`src/rtl/fifo_burst_reader_pkg.sv`:
```
`default_nettype none
// ============================================================================
//  Module      : fifo_burst_reader_pkg
//  Description : Shared types and constants for the FIFO burst reader:
//                FSM state encoding, output buffer depth, sideband width.
//  Revision    : 1.0  initial release
// ============================================================================
package fifo_burst_reader_pkg;

    typedef enum logic [1:0] {
        ST_IDLE  = 2'd0,
        ST_BURST = 2'd1,
        ST_DRAIN = 2'd2
    } state_t;

    // Output buffer depth and the width of its occupancy count
    localparam int BUF_DEPTH = 2;
    localparam int BUF_CNT_W = 2;

    // Sideband bits carried with each word: {eop, sop}
    localparam int SIDE_WIDTH = 2;

endpackage
`default_nettype wire

```
`src/rtl/fifo_skid_buf.sv`:
```
`default_nettype none
// ============================================================================
//  Module      : fifo_skid_buf
//  Description : Two-entry registered valid/ready buffer. The head register
//                drives the output directly; occupancy is exported so the
//                producer can run a credit scheme and never overflow it.
//  Revision    : 1.0  initial release
// ============================================================================
module fifo_skid_buf
    import fifo_burst_reader_pkg::*;
#(
    parameter int WIDTH = 18
) (
    input  logic                 clk,
    input  logic                 rst_n,
    input  logic                 in_valid,
    input  logic [WIDTH-1:0]     in_data,
    output logic                 out_valid,
    input  logic                 out_ready,
    output logic [WIDTH-1:0]     out_data,
    output logic [BUF_CNT_W-1:0] count
);

    logic [WIDTH-1:0] head;
    logic [WIDTH-1:0] tail;
    logic             pop;

    assign out_valid = (count != '0);
    assign out_data  = head;
    assign pop       = out_valid && out_ready;

    // Head/tail shift register; push and pop in the same cycle keep occupancy
    always_ff @(posedge clk or negedge rst_n) begin
        if (!rst_n) begin
            head  <= '0;
            tail  <= '0;
            count <= '0;
        end else begin
            case ({in_valid, pop})
                2'b10: begin
                    if (count == '0) head <= in_data;
                    else             tail <= in_data;
                    count <= count + BUF_CNT_W'(1);
                end
                2'b01: begin
                    head  <= tail;
                    count <= count - BUF_CNT_W'(1);
                end
                2'b11: begin
                    if (count == BUF_CNT_W'(1)) begin
                        head <= in_data;
                    end else begin
                        head <= tail;
                        tail <= in_data;
                    end
                end
                default: ;
            endcase
        end
    end

endmodule
`default_nettype wire

```
`src/rtl/fifo_burst_reader.sv`:
```
`default_nettype none
// ============================================================================
//  Module      : fifo_burst_reader
//  Description : Pops fixed-length bursts from a FIFO (1-cycle read latency)
//                once a whole burst is stored and streams them out on a
//                valid/ready interface with sop/eop markers.
//                Optional: define FIFO_BURST_READER_TIMEOUT_EN to flush a
//                residue smaller than BURST_LEN after TIMEOUT_CYCLES of
//                waiting in IDLE.
//  Revision    : 1.0  initial release
// ============================================================================
module fifo_burst_reader
    import fifo_burst_reader_pkg::*;
#(
`ifdef FIFO_BURST_READER_TIMEOUT_EN
    parameter int TIMEOUT_CYCLES = 256,
`endif
    parameter int DATA_WIDTH = 16,
    parameter int ADDR_BITS  = 10,
    parameter int BURST_LEN  = 8,
    parameter int CNT_BITS   = 16
) (
    input  logic                  clk,
    input  logic                  rst_n,
    input  logic                  en,
    input  logic [ADDR_BITS-1:0]  fifo_usedw,
    input  logic                  fifo_empty,
    input  logic [DATA_WIDTH-1:0] fifo_data,
    output logic                  fifo_rd_req,
    output logic [DATA_WIDTH-1:0] m_data,
    output logic                  m_valid,
    input  logic                  m_ready,
    output logic                  m_sop,
    output logic                  m_eop,
    output logic [CNT_BITS-1:0]   burst_cnt,
    output logic                  busy
);

    localparam int                   BUF_W       = DATA_WIDTH + SIDE_WIDTH;
    localparam logic [ADDR_BITS-1:0] BURST_LEN_W = ADDR_BITS'(BURST_LEN);

    state_t                 state;
    logic [ADDR_BITS-1:0]   remaining;
    logic                   first_word;
    logic                   inflight;
    logic                   inflight_sop;
    logic                   inflight_eop;
    logic [BUF_CNT_W-1:0]   buf_count;
    logic [BUF_W-1:0]       buf_out;
    logic                   xfer;
    logic [BUF_CNT_W:0]     credit_used;
    logic                   start_full;
    logic                   start_timeout;
    logic                   start;
    logic [ADDR_BITS-1:0]   start_len;

    assign xfer = m_valid && m_ready;

    // Slots that will be occupied after this edge: stored words plus the read
    // returning now, minus the word leaving now
    assign credit_used = {1'b0, buf_count} + {{BUF_CNT_W{1'b0}}, inflight}
                       - {{BUF_CNT_W{1'b0}}, xfer};

    assign fifo_rd_req = (state == ST_BURST) && (remaining != '0)
                      && (credit_used < (BUF_CNT_W+1)'(BUF_DEPTH));

    assign busy = (state != ST_IDLE);

    assign start_full = en && (fifo_usedw >= BURST_LEN_W);
    assign start      = start_full || start_timeout;
    assign start_len  = start_full ? BURST_LEN_W : fifo_usedw;

`ifdef FIFO_BURST_READER_TIMEOUT_EN
    logic [31:0] idle_cycles;
    logic        residue_wait;

    assign residue_wait  = (state == ST_IDLE) && en && (fifo_usedw != '0)
                        && (fifo_usedw < BURST_LEN_W);
    assign start_timeout = residue_wait && (idle_cycles == 32'(TIMEOUT_CYCLES - 1));

    // Count consecutive cycles spent waiting on a residue; restart otherwise
    always_ff @(posedge clk or negedge rst_n) begin
        if (!rst_n) begin
            idle_cycles <= '0;
        end else if (!residue_wait || start_timeout) begin
            idle_cycles <= '0;
        end else begin
            idle_cycles <= idle_cycles + 32'd1;
        end
    end
`else
    assign start_timeout = 1'b0;
`endif

    // Burst sequencer: issues reads, tags them, and closes the burst on eop
    always_ff @(posedge clk or negedge rst_n) begin
        if (!rst_n) begin
            state        <= ST_IDLE;
            remaining    <= '0;
            first_word   <= 1'b0;
            inflight     <= 1'b0;
            inflight_sop <= 1'b0;
            inflight_eop <= 1'b0;
            burst_cnt    <= '0;
        end else begin
            inflight <= fifo_rd_req;
            if (fifo_rd_req) begin
                inflight_sop <= first_word;
                inflight_eop <= (remaining == ADDR_BITS'(1));
            end
            case (state)
                ST_IDLE: begin
                    if (start) begin
                        remaining  <= start_len;
                        first_word <= 1'b1;
                        state      <= ST_BURST;
                    end
                end
                ST_BURST: begin
                    if (fifo_rd_req) begin
                        remaining  <= remaining - ADDR_BITS'(1);
                        first_word <= 1'b0;
                        if (remaining == ADDR_BITS'(1)) state <= ST_DRAIN;
                    end
                end
                ST_DRAIN: begin
                    if (xfer && m_eop) begin
                        burst_cnt <= burst_cnt + CNT_BITS'(1);
                        state     <= ST_IDLE;
                    end
                end
                default: state <= ST_IDLE;
            endcase
        end
    end

    fifo_skid_buf #(
        .WIDTH (BUF_W)
    ) u_buf (
        .clk       (clk),
        .rst_n     (rst_n),
        .in_valid  (inflight),
        .in_data   ({inflight_eop, inflight_sop, fifo_data}),
        .out_valid (m_valid),
        .out_ready (m_ready),
        .out_data  (buf_out),
        .count     (buf_count)
    );

    assign {m_eop, m_sop, m_data} = buf_out;

`ifndef SYNTHESIS
    // A pop from an empty FIFO means the occupancy gating has been broken
    always_ff @(posedge clk) begin
        if (rst_n) begin
            assert (!(fifo_rd_req && fifo_empty))
                else $fatal(1, "fifo_burst_reader: read request while FIFO empty");
        end
    end
`endif

endmodule
`default_nettype wire

```
`config.mk`:
```
export PLATFORM = asap7
export DESIGN_NAME = fifo_burst_reader
export DESIGN_NICKNAME = d
export VERILOG_FILES = /design/src/rtl/fifo_burst_reader_pkg.sv /design/src/rtl/fifo_skid_buf.sv /design/src/rtl/fifo_burst_reader.sv
export SDC_FILE = /design/constraint.sdc
export NUM_CORES = 1
export LEC_CHECK = 0
export BUFFER_PORTS_ARGS = -buffer_cell BUFx2_ASAP7_75t_R
export CAP_MARGIN = 10
export CELL_PAD_IN_SITES_DETAIL_PLACEMENT = 1
export CELL_PAD_IN_SITES_GLOBAL_PLACEMENT = 1
export CORE_UTILIZATION = 40
export CORNER = TC
export DETAILED_ROUTE_END_ITERATION = 8
export PLACE_DENSITY = 0.81
export SYNTH_ARGS = -nofsm -noshare
export SYNTH_HDL_FRONTEND = slang
export SYNTH_SLANG_ARGS = --single-unit
```
`constraint.sdc`:
```
# times in ps, capacitances in fF
create_clock -name clk -period 730 [get_ports clk]
set_clock_uncertainty 20 [all_clocks]
set_input_delay 36.5 -clock clk [delete_from_list [all_inputs] [get_ports clk]]
set_output_delay 36.5 -clock clk [all_outputs]
set_load 10 [all_outputs]
```
==> results of run 1 <==
## logic make-up (layout without fill, tap and decap cells)
family                 count (synthesis)  after routing  share of synthesized area [%]
AO/OA/AOI/OAI                         91             91                           17.5
flip-flops                            70             70                           50.5
AND/OR/NAND/NOR                      102            102                           17.9
buffers and inverters                 78            158                           7.85
XOR/XNOR                              20             20                           6.21
other                                  1             70                         0.0832
## worst paths after layout
check	endpoint	slack (ps)	start	cells past startpoint
setup / recovery	fifo_rd_req	305	remaining[0]	5
hold / removal	u_buf.out_data[14]	0.5	rst_n	2
setup reg to reg	u_buf.out_data[12]	346	inflight	5
hold reg to reg	u_buf.tail[17]	36	u_buf.tail[17]	1
max in group asynchronous	u_buf.out_data[4]	630	rst_n	2
min in group clk	u_buf.tail[14]	5	fifo_data[14]	4
## where the power goes
| group | total (W) | internal (W) | switching, W |
|---|---|---|---|
| Combinational | 0.000328 | 0.000125 | 0.000203 |
| Clock | 0.0000838 | 0.0000418 | 0.0000421 |
| Sequential | 0.000203 | 0.000166 | 0.0000368 |
## flip-flops by register name, indices dropped and copies added, names as in the netlist
register / cells
u_buf.tail: 18
inflight_eop: 1
remaining: 10
state: 2
inflight_sop: 1
burst_cnt: 16
u_buf.count: 2
first_word: 1
inflight: 1
u_buf.out_data: 18
## through the flow
stage | instances | hold slack, ps | power [W] | area, µm² | setup WS [ps]
after floorplan | 431 | -4.66 | 0.000496 | 55.6 | 395
after global placement | 563 | 36.7 | 0.000528 | 61.4 | 351
after detailed placement | 563 | 37.1 | 0.000533 | 61.4 | 347
after CTS | 595 | 4.21 | 0.000618 | 64.4 | 302
after global routing | 595 | 2.39 | 0.000638 | 64.4 | 290
final | 595 | 0.520 | 0.000615 | 64.4 | 305
## cell usage after synthesis, types with 5 or more instances
library cell and number:
OA21x2 11, OR3x1 10, AOI21x1 7, NAND2x1 7, AND3x1 21, XNOR2x2 11, OAI21x1 9, BUFx2 13
AO21x1 55, DFFASRHQNx1 70, NOR2x1 20, XOR2x2 5, INVx1 59, OR4x1 8, AND2x2 22
## placed cells by master (no fill, tap or decap), types with 10 or more instances in the layout
cell and instances:
DFFASRHQNx1 70, INVx1 59, BUFx2 80, OR3x1 10, AND2x2 22, AND3x1 21
NOR2x1 20, AO21x1 55, TIEHIx1 70, XNOR2x2 11, OA21x2 11
## cell type report
cell class                      count  share of cell area, %
Sequential cell                    70                   41.2
Multi-Input combinational cell    213                   34.0
Timing Repair Buffer               81                   9.21
Tie cell                           70                   4.75
Inverter                           61                   4.21
Tap cell                           84                   3.80
Clock buffer                       13                   2.44
Clock inverter                      3                  0.452
## layer usage
layer | vias to the layer above | track usage [%] | wire (µm) | part of all wire, %
M7 | - | 0 | 0 | 0
M6 | 0 | 0 | 0 | 0
M5 | 0 | 3.16 | 48 | 4.7
M4 | 61 | 1.72 | 58 | 5.7
M3 | 161 | 14.9 | 522 | 52
M2 | 2052 | 15.1 | 383 | 38
M1 | 1397 | - | - | -
==> summary.md, run 1 <==
| Metric | Value |
|---|---|
| RSZ-0062 raised after global routing | false |
| Status | finished, final reports clean |
| CP Launch Type | register |
| Slew Limit Fails | 0 |
| Final setup violating endpoints | 0 |
| Final hold vios | 0 |
| Crit-path leading delay family | simple AND/OR/NAND/NOR gates |
| CTS Buffer Depth | 2 |
| Resized Gates After CTS | 0 |
| CORE AREA | between 100 and 150 µm² |
| Top post-synthesis cells by area | DFFASRHQNx1 (50%), AO21x1 (9.1%), INVx1 (4.9%) |
| Critical path arrival | around 370 ps |
| Max-cap viol count | 0 |
| Initial core utilization | between 40% and 50% |
| Dominant cell type by area after synthesis | DFFASRHQNx1 |
| Clock latency on the worst-skew pair | around 63 ps |
| Detailed Place HPWL | roughly 690 µm |
| Clock sink count | 70 |
| Filler instances | 887 |
| HP Class | in -> async |
| Post-synthesis sequential element count | 70 |
| Die Ht | 13.5 µm |
| First-pass GRT wire length | between 1500 and 2000 µm |
| Slew Limit Headroom | between 20% and 30% |
| Most used DFF post-synth | DFFASRHQNx1 |
| Largest stage delay, worst path | between 80 and 90 ps |
| Synth top area share | about half |
| Hold_buf cts | 16 |
| Area grow syn2layout | 22.5% |
| CP required | 674 ps |
| Share of layout cells above drive strength 1 | a little under a third |
| H-tree levels | 3 |
| IO Count | 68 |
| Gpl congestion | roughly 0.52 |
| Worst Path Buf+Inv | 2 |
| DR iter-0 viols | 32 |
| Core Rows | between 40 and 50 |
| Total GRT Usage | under 10% |
| GRT Residual Overflow | 0 |
| FFs w/ async S/R, synth | 100% |
| First-pass DRT Iterations | 3 |
| N_diodes | 0 |
| Largest net degree at the start of global routing | 71 |
| Pleak | around 40 nW |
| Detail Route Antenna Nets | 0 |
| Worst-path fanout max | 13 |
| Crit Path Category | reg -> out |
| Routed WL per cell | between 1.5 and 2 µm |
| Post-synthesis sequential area ratio | about half |
| VDD IR-drop max | approximately 2800 µV |
| Vias per inst | between 6 and 7 |
| Die X | 13.5 µm |
| Postcts setup bufs | 0 |
| Post-Route WL | around 1000 µm |
| Final min period | about 420 ps |
| Setup total negative slack | 0 ps |
| Vias | around 3,700 |
| # DRC | 0 |
| CTS tree | built |
| Number of port buffers | 63 |
| Synthesized area per cell | between 0.1 and 0.15 µm² |
| Post-synthesis cell area | 52.6 µm² |
| Root buffer cell | BUFx4 |
| Cell Pwr Density | 9540 nW/µm² |
| Fmax | roughly 2400 MHz |
| Library cells used by synthesis | 34 |
| Critical path endpoint category | output port |
| Crit-path cells | AND4x2 -> AND5x1 -> OR3x2 -> INVx3 -> BUFx2 |
| Slowest CP cell | DFFASRHQNx1 |
| Yosys Warn Count | 1 |
| Clk slew on worst S/H paths | 24 ps |
| Post-Route Utilization | between 40% and 50% |
| Die area | around 180 µm² |
| CTS buffer count | 9 |
| Register Area | roughly 27 µm² |
| Number of global-route vias before repair | approximately 3,700 |
| Worst-Margin Slew | 229 ps |
| Cells after synthesis | 362 |
| Multi-input gate area | 21.9 µm² |
| Final period utilization | between 50% and 60% |
| Nets | 537 |
Power figures use the tool's default switching activity.
==> run 2, diff against run 1 <==
Clock period 730 ps to 440 ps, I/O delays scaled along.
==> summary.md, run 2 (synthesis gave the netlist of run 1 again) <==
| Metric | Value |
|---|---|
| Die X | 13.5 µm (unchanged) |
| Critical path arrival | 365 ps (was 368 ps) |
| RSZ-0062 raised after global routing | false (unchanged) |
| HP Class | in -> async (unchanged) |
| Filler instances | 911 (was 887) |
| Routed WL per cell | 1.69 µm (was 1.70 µm) |
| CTS buffer count | 9 (unchanged) |
| Violated checks | negative hold slack |
| RR Endpoint | remaining[1] (was u_buf.out_data[12]) |
| Largest net degree at the start of global routing | 71 (unchanged) |
| Commonest non-fill, non-tap cells in the layout | BUFx2 (96), DFFASRHQNx1 (70), TIEHIx1 (70) (was BUFx2 (80), DFFASRHQNx1 (70), TIEHIx1 (70)) |
| VDD IR-drop max | 4770 µV (was 2850 µV) |
| Setup slack, reg-to-reg | 72 ps (was 346 ps) |
| Resized Gates After CTS | 0 (unchanged) |
| H-tree levels | 3 (unchanged) |
| Nets | 555 (was 537) |
| Final hold vios | 1 (was 0) |
| Hold_ws | -0.0761 ps (was 0.520 ps) |
| DR iter-0 viols | 89 (was 32) |
| Post-Route WL | 1040 µm (was 1010 µm) |
| CTS tree | built (unchanged) |
| Setup total negative slack | 0 ps (unchanged) |
| CORE AREA | 129 µm² (unchanged) |
| Slew Limit Fails | 0 (unchanged) |
| First-pass GRT wire length | 1740 µm (was 1670 µm) |
| Detailed Place HPWL | 705 µm (was 689 µm) |
| CTS Buffer Depth | 2 (unchanged) |
| Final min period | between 400 and 500 ps |
| Final Non-Filler Cells | 613 (was 595) |
| Share of layout cells above drive strength 1 | 32.5% (was 30.1%) |
| CP required | 398 ps (was 674 ps) |
| Pleak | 41.7 nW (was 40.2 nW) |
| Clock sink count | 70 (unchanged) |
| Worst-Margin Slew | 231 ps (was 229 ps) |
| Initial core utilization | 40.7% (unchanged) |
| N_diodes | 0 (unchanged) |
| Crit Path Category | reg -> out (unchanged) |
| Reg2reg start | remaining[0] (was inflight) |
| R2R depth | 6 (was 5) |
| # DRC | 0 (unchanged) |
| Worst-path fanout max | 13 (unchanged) |
| Final setup violating endpoints | 0 (unchanged) |
| Vias per inst | 6.12 (was 6.17) |
| Clk slew on worst S/H paths | 22 ps (was 24 ps) |
| Total GRT Usage | 7.47% (was 7.14%) |
| Vias | 3,753 (was 3,671) |
| Max-cap viol count | 0 (unchanged) |
| Number of port buffers | 63 (unchanged) |
| Slew Limit Headroom | 27.7% (was 28.4%) |
| Fmax | ~2500 MHz |
| Root buffer cell | BUFx4 (unchanged) |
| Cell Pwr Density | 15,600 nW/µm² (was 9540 nW/µm²) |
| Placed instance count | 564 (was 563) |
| Status | finished with violations (was finished, final reports clean) |
| Core Rows | 42 (unchanged) |
| Critical path endpoint category | output port (unchanged) |
| Commonest non-fill, non-tap cell in the layout | BUFx2 (unchanged) |
| Area grow syn2layout | 25.3% (was 22.5%) |
| Register Area | 26.5 µm² (unchanged) |
| Die area | 181 µm² (unchanged) |
| Die Ht | 13.5 µm (unchanged) |
| Clock latency on the worst-skew pair | 62 ps (was 63 ps) |
| Number of global-route vias before repair | 3,829 (was 3,683) |
| Multi-input gate area | 21.9 µm² (unchanged) |
| Gpl congestion | 0.515 (was 0.522) |
| First-pass DRT Iterations | 3 (unchanged) |
| GRT Residual Overflow | 0 (unchanged) |
| IO Count | 68 (unchanged) |
| CP Launch Type | register (unchanged) |
| Final period utilization | 92.5% |
| Detail Route Antenna Nets | 0 (unchanged) |
[run 2: cell types whose count changed in the layout (fill, tap and decap cells not counted)]
cell / before / now
INVx4: 1 / 0
INVx5: 2 / 0
BUFx6f: 0 / 1
BUFx10: 2 / 0
BUFx2: 80 / 96
INVx3: 1 / 3
BUFx8: 1 / 5
[run 2: final cells by class]
type                            count  share of cell area [%]
Clock buffer                       14                    2.72
Clock inverter                      2                   0.221
Inverter                           61                    4.12
Multi-Input combinational cell    213                    33.2
Sequential cell                    70                    40.3
Tap cell                           84                    3.72
Tie cell                           70                    4.65
Timing Repair Buffer               99                    11.1
[run 2: what timing repair did]
| item | CTS | global route |
|---|---|---|
| hold buffers | 33 | 0 |
| setup buffers | 0 | 0 |
| endpoints found under the hold margin | 100 | 0 |
[run 2: routing by layer]
| layer | wire length (µm) | up-vias | track usage (%) |
|---|---|---|---|
| M5 | 49 | 0 | 3.28 |
| M4 | 57 | 61 | 1.97 |
| M1 | - | 1433 | - |
| M7 | 0 | - | 0 |
| M2 | 380 | 2101 | 15.3 |
| M6 | 0 | 0 | 0 |
| M3 | 548 | 158 | 16.0 |
[run 2: metrics by stage]
stage | utilization, % | power (W) | hold slack [ps] | worst slack [ps] | area, µm²
finish | 51.0 | 0.00103 | -0.0761 | 33.2 | 65.9
floorplan | - | 0.000823 | -19.2 | 105 | 55.6
global route | 51.0 | 0.00107 | 1.76 | 16.5 | 65.9
CTS | 51.0 | 0.00104 | 2.36 | 29.6 | 65.9
global placement | 47.6 | 0.000880 | 36.8 | 77.7 | 61.6
detailed placement | 47.6 | 0.000890 | 38.4 | 74.3 | 61.6
[run 2: power by group]
part	leakage (nW)	internal, W	total [W]	switching, W
Sequential	12.0	0.000276	0.000337	0.0000612
Combinational	27.2	0.000212	0.000552	0.000339
Clock	2.42	0.0000762	0.000142	0.0000654
Total	41.7	0.000564	0.00103	0.000466
[run 2: critical path, stage by stage (launching register included)]
cell and delay (ps):
DFFASRHQNx1 86, AND4x2 56, AND5x1 44, OR3x2 44, INVx3 26, BUFx2 42
[run 2: worst max-delay path by stage]
stage	start	to	slack, ps	depth (start not counted)
after detailed placement	remaining[0]	remaining[2]	74	6
after global routing	remaining[0]	fifo_rd_req	17	5
final	remaining[0]	fifo_rd_req	33	5
after CTS	remaining[0]	fifo_rd_req	30	5
after floorplan	state[1]	burst_cnt[11]	105	5
after global placement	remaining[0]	remaining[2]	78	6
==> run 3, diff against run 2 <==
Settings changed: CELL_PAD_IN_SITES_DETAIL_PLACEMENT 1 to default, CELL_PAD_IN_SITES_GLOBAL_PLACEMENT 1 to default, PLACE_DENSITY 0.81 to 0.7.
==> summary.md, run 3 (synthesis gave the netlist of run 1 again) <==
| Metric | Value |
|---|---|
| Crit-path cells | AND4x2 -> AND5x1 -> OR3x2 -> INVx3 -> BUFx2 (unchanged) |
| Worst-path fanout max | 13 (unchanged) |
| Resized Gates After CTS | 0 (unchanged) |
| Final period utilization | 92.5% (about the same) |
| Detail Route Antenna Nets | 0 (unchanged) |
| Critical path arrival | 365 ps (about the same) |
| Worst Path Buf+Inv | 2 (unchanged) |
| Status | finished, final reports clean (was finished with violations) |
| Net switching power figure | 0.000460 W (was 0.000466 W) |
| Post-Route WL | 958 µm (was 1040 µm) |
| Fmax | 2460 MHz (about the same) |
| Commonest non-fill, non-tap cell in the layout | BUFx2 (unchanged) |
| VDD IR-drop max | 4500 µV (was 4770 µV) |
| Worst Setup EP | fifo_rd_req (unchanged) |
| Area grow syn2layout | 25.1% (was 25.3%) |
| RR Endpoint | remaining[6] (was remaining[1]) |
| Worst-Margin Slew | 165 ps (was 231 ps) |
| IO Count | 68 (unchanged) |
| Die X | 13.5 µm (unchanged) |
| Vias per inst | 6.14 (was 6.12) |
| Clk slew on worst S/H paths | 22 ps (about the same) |
| Register Area | 26.5 µm² (unchanged) |
| Clock sink count | 70 (unchanged) |
| Root buffer cell | BUFx4 (unchanged) |
| Comb power frac | 54.3% (was 53.6%) |
| H-tree levels | 3 (unchanged) |
| Final setup violating endpoints | 0 (unchanged) |
| Crit-path leading delay family | simple AND/OR/NAND/NOR gates (unchanged) |
| First-pass DRT Iterations | 3 (unchanged) |
| RSZ-0062 raised after global routing | false (unchanged) |
| Detailed Place HPWL | 663 µm (was 705 µm) |
| Reg2reg start | remaining[0] (unchanged) |
| Crit Path Category | reg -> out (unchanged) |
| Total GRT Usage | 6.89% (was 7.47%) |
| Hold_buf cts | 35 (was 33) |
| HP Class | in -> reg (was in -> async) |
| Sw Ratio | 45.4% (was 45.2%) |
| Clock network fraction of total power | 12.5% (was 13.7%) |
| Initial core utilization | 40.7% (unchanged) |
| Share of layout cells above drive strength 1 | 32.8% (was 32.5%) |
| CTS buffer count | 9 (unchanged) |
| Number of port buffers | 63 (unchanged) |
| Routed WL per cell | 1.56 µm (was 1.69 µm) |
| Nets | 557 (was 555) |
| Setup slack, reg-to-reg | 70 ps (was 72 ps) |
| Internal power | 0.000552 W (was 0.000564 W) |
| Cell Pwr Density | 15,400 nW/µm² (was 15,600 nW/µm²) |
| CTS Buffer Depth | 2 (unchanged) |
| CORE AREA | 129 µm² (unchanged) |
| CP required | 398 ps (about the same) |
| Critical path depth | 5 (unchanged) |
| CP Launch Type | register (unchanged) |
| Final Total Pwr | 0.00101 W (was 0.00103 W) |
| GRT Residual Overflow | 0 (unchanged) |
| Final hold vios | 0 (was 1) |
| First-pass GRT wire length | 1620 µm (was 1740 µm) |
| Pleak | 41.3 nW (was 41.7 nW) |
| Slew Limit Fails | 0 (unchanged) |
| Placed Area | 61.6 µm² (unchanged) |
| Slew Limit Headroom | 48.5% (was 27.7%) |
| Max-cap viol count | 0 (unchanged) |
| Multi-input gate area | 21.9 µm² (unchanged) |
| Setup crit start | remaining[0] (unchanged) |
| Postcts setup bufs | 0 (unchanged) |
| Largest stage delay, worst path | 86 ps (about the same) |
| Commonest non-fill, non-tap cells in the layout | BUFx2 (103), DFFASRHQNx1 (70), TIEHIx1 (70) (was BUFx2 (96), DFFASRHQNx1 (70), TIEHIx1 (70)) |
| Number of global-route vias before repair | 3,633 (was 3,829) |
| Critical path endpoint category | output port (unchanged) |
| N_diodes | 0 (unchanged) |
| Setup total negative slack | 0 ps (unchanged) |
| Final instance area | 65.8 µm² (was 65.9 µm²) |
| Filler instances | 704 (was 911) |
| Hold_ws | 3.31 ps (was -0.0761 ps) |
| Vias | 3,778 (was 3,753) |
| DR iter-0 viols | 99 (was 89) |
| Sequential power share | 33.2% (was 32.7%) |
| Core Rows | 42 (unchanged) |
| Final min period | 407 ps (about the same) |
| CTS tree | built (unchanged) |
| Gpl congestion | 0.526 (was 0.515) |
| Largest net degree at the start of global routing | 56 (was 71) |
| Die area | 181 µm² (unchanged) |
| Slowest CP cell | DFFASRHQNx1 (unchanged) |
| Die Ht | 13.5 µm (unchanged) |
| R2R depth | 6 (unchanged) |
| # DRC | 0 (unchanged) |
| Clock latency on the worst-skew pair | 62 ps (about the same) |
-- run 3: cell count changes in the layout (fill, tap and decap cells not counted) --
cell	delta
INVx3	-2
BUFx8	-4
BUFx10	+1
BUFx2	+7
-- run 3: final cells by class --
cell class | count | share of cell area, %
clock buffers | 16 | 2.53
inverters | 61 | 4.12
multi-input cells | 213 | 33.3
flip-flops and latches | 70 | 40.3
well taps | 84 | 3.72
tie cells | 70 | 4.66
repair buffers | 101 | 11.4
-- run 3: routing by layer --
metal  track usage (%)  routed length [µm]  up-vias
M5                3.05                  47        0
M6                   0                   0        0
M2                14.7                 346     2076
M3                14.2                 493      203
M7                   0                   0        -
M1                   -                   -     1438
M4                1.85                  71       61
-- run 3: worst min path at each step --
stage | from | end | slack (ps) | cells past startpoint
2_1_floorplan | rst_n | burst_cnt[0] | -19 | 0
3_3_place_gp | rst_n | u_buf.tail[14] | 12 | 1
3_5_place_dp | rst_n | u_buf.tail[14] | 14 | 1
4_1_cts | fifo_data[12] | u_buf.tail[12] | 1 | 4
5_1_grt | en | state[0] | 1 | 4
6_report | fifo_data[12] | u_buf.tail[12] | 3 | 4
-- run 3: per-stage QoR --
stage,std cells,worst slack (ps),utilization (%)
finish,615,32.9,50.9
global route,615,16.5,50.9
CTS,615,30.8,50.9
detailed placement,564,74.4,47.6
global placement,564,77.2,47.6
floorplan,431,105,-
-- run 3: power by group through the flow --
stage	Combinational, W	Clock [W]	Sequential [W]
after global placement	0.000539	0	0.000340
after detailed placement	0.000543	0	0.000342
after floorplan	0.000501	0	0.000323
after global routing	0.000575	0.000133	0.000342
after CTS	0.000551	0.000128	0.000337
final	0.000550	0.000126	0.000336
-- run 3: tightest hold or removal path: cells and delay by family --
kind / cells / cell delay (ps)
buffers and inverters: 2 / 34
and+or+nand+nor: 1 / 27
AOI/OAI and AO/OA: 1 / 16
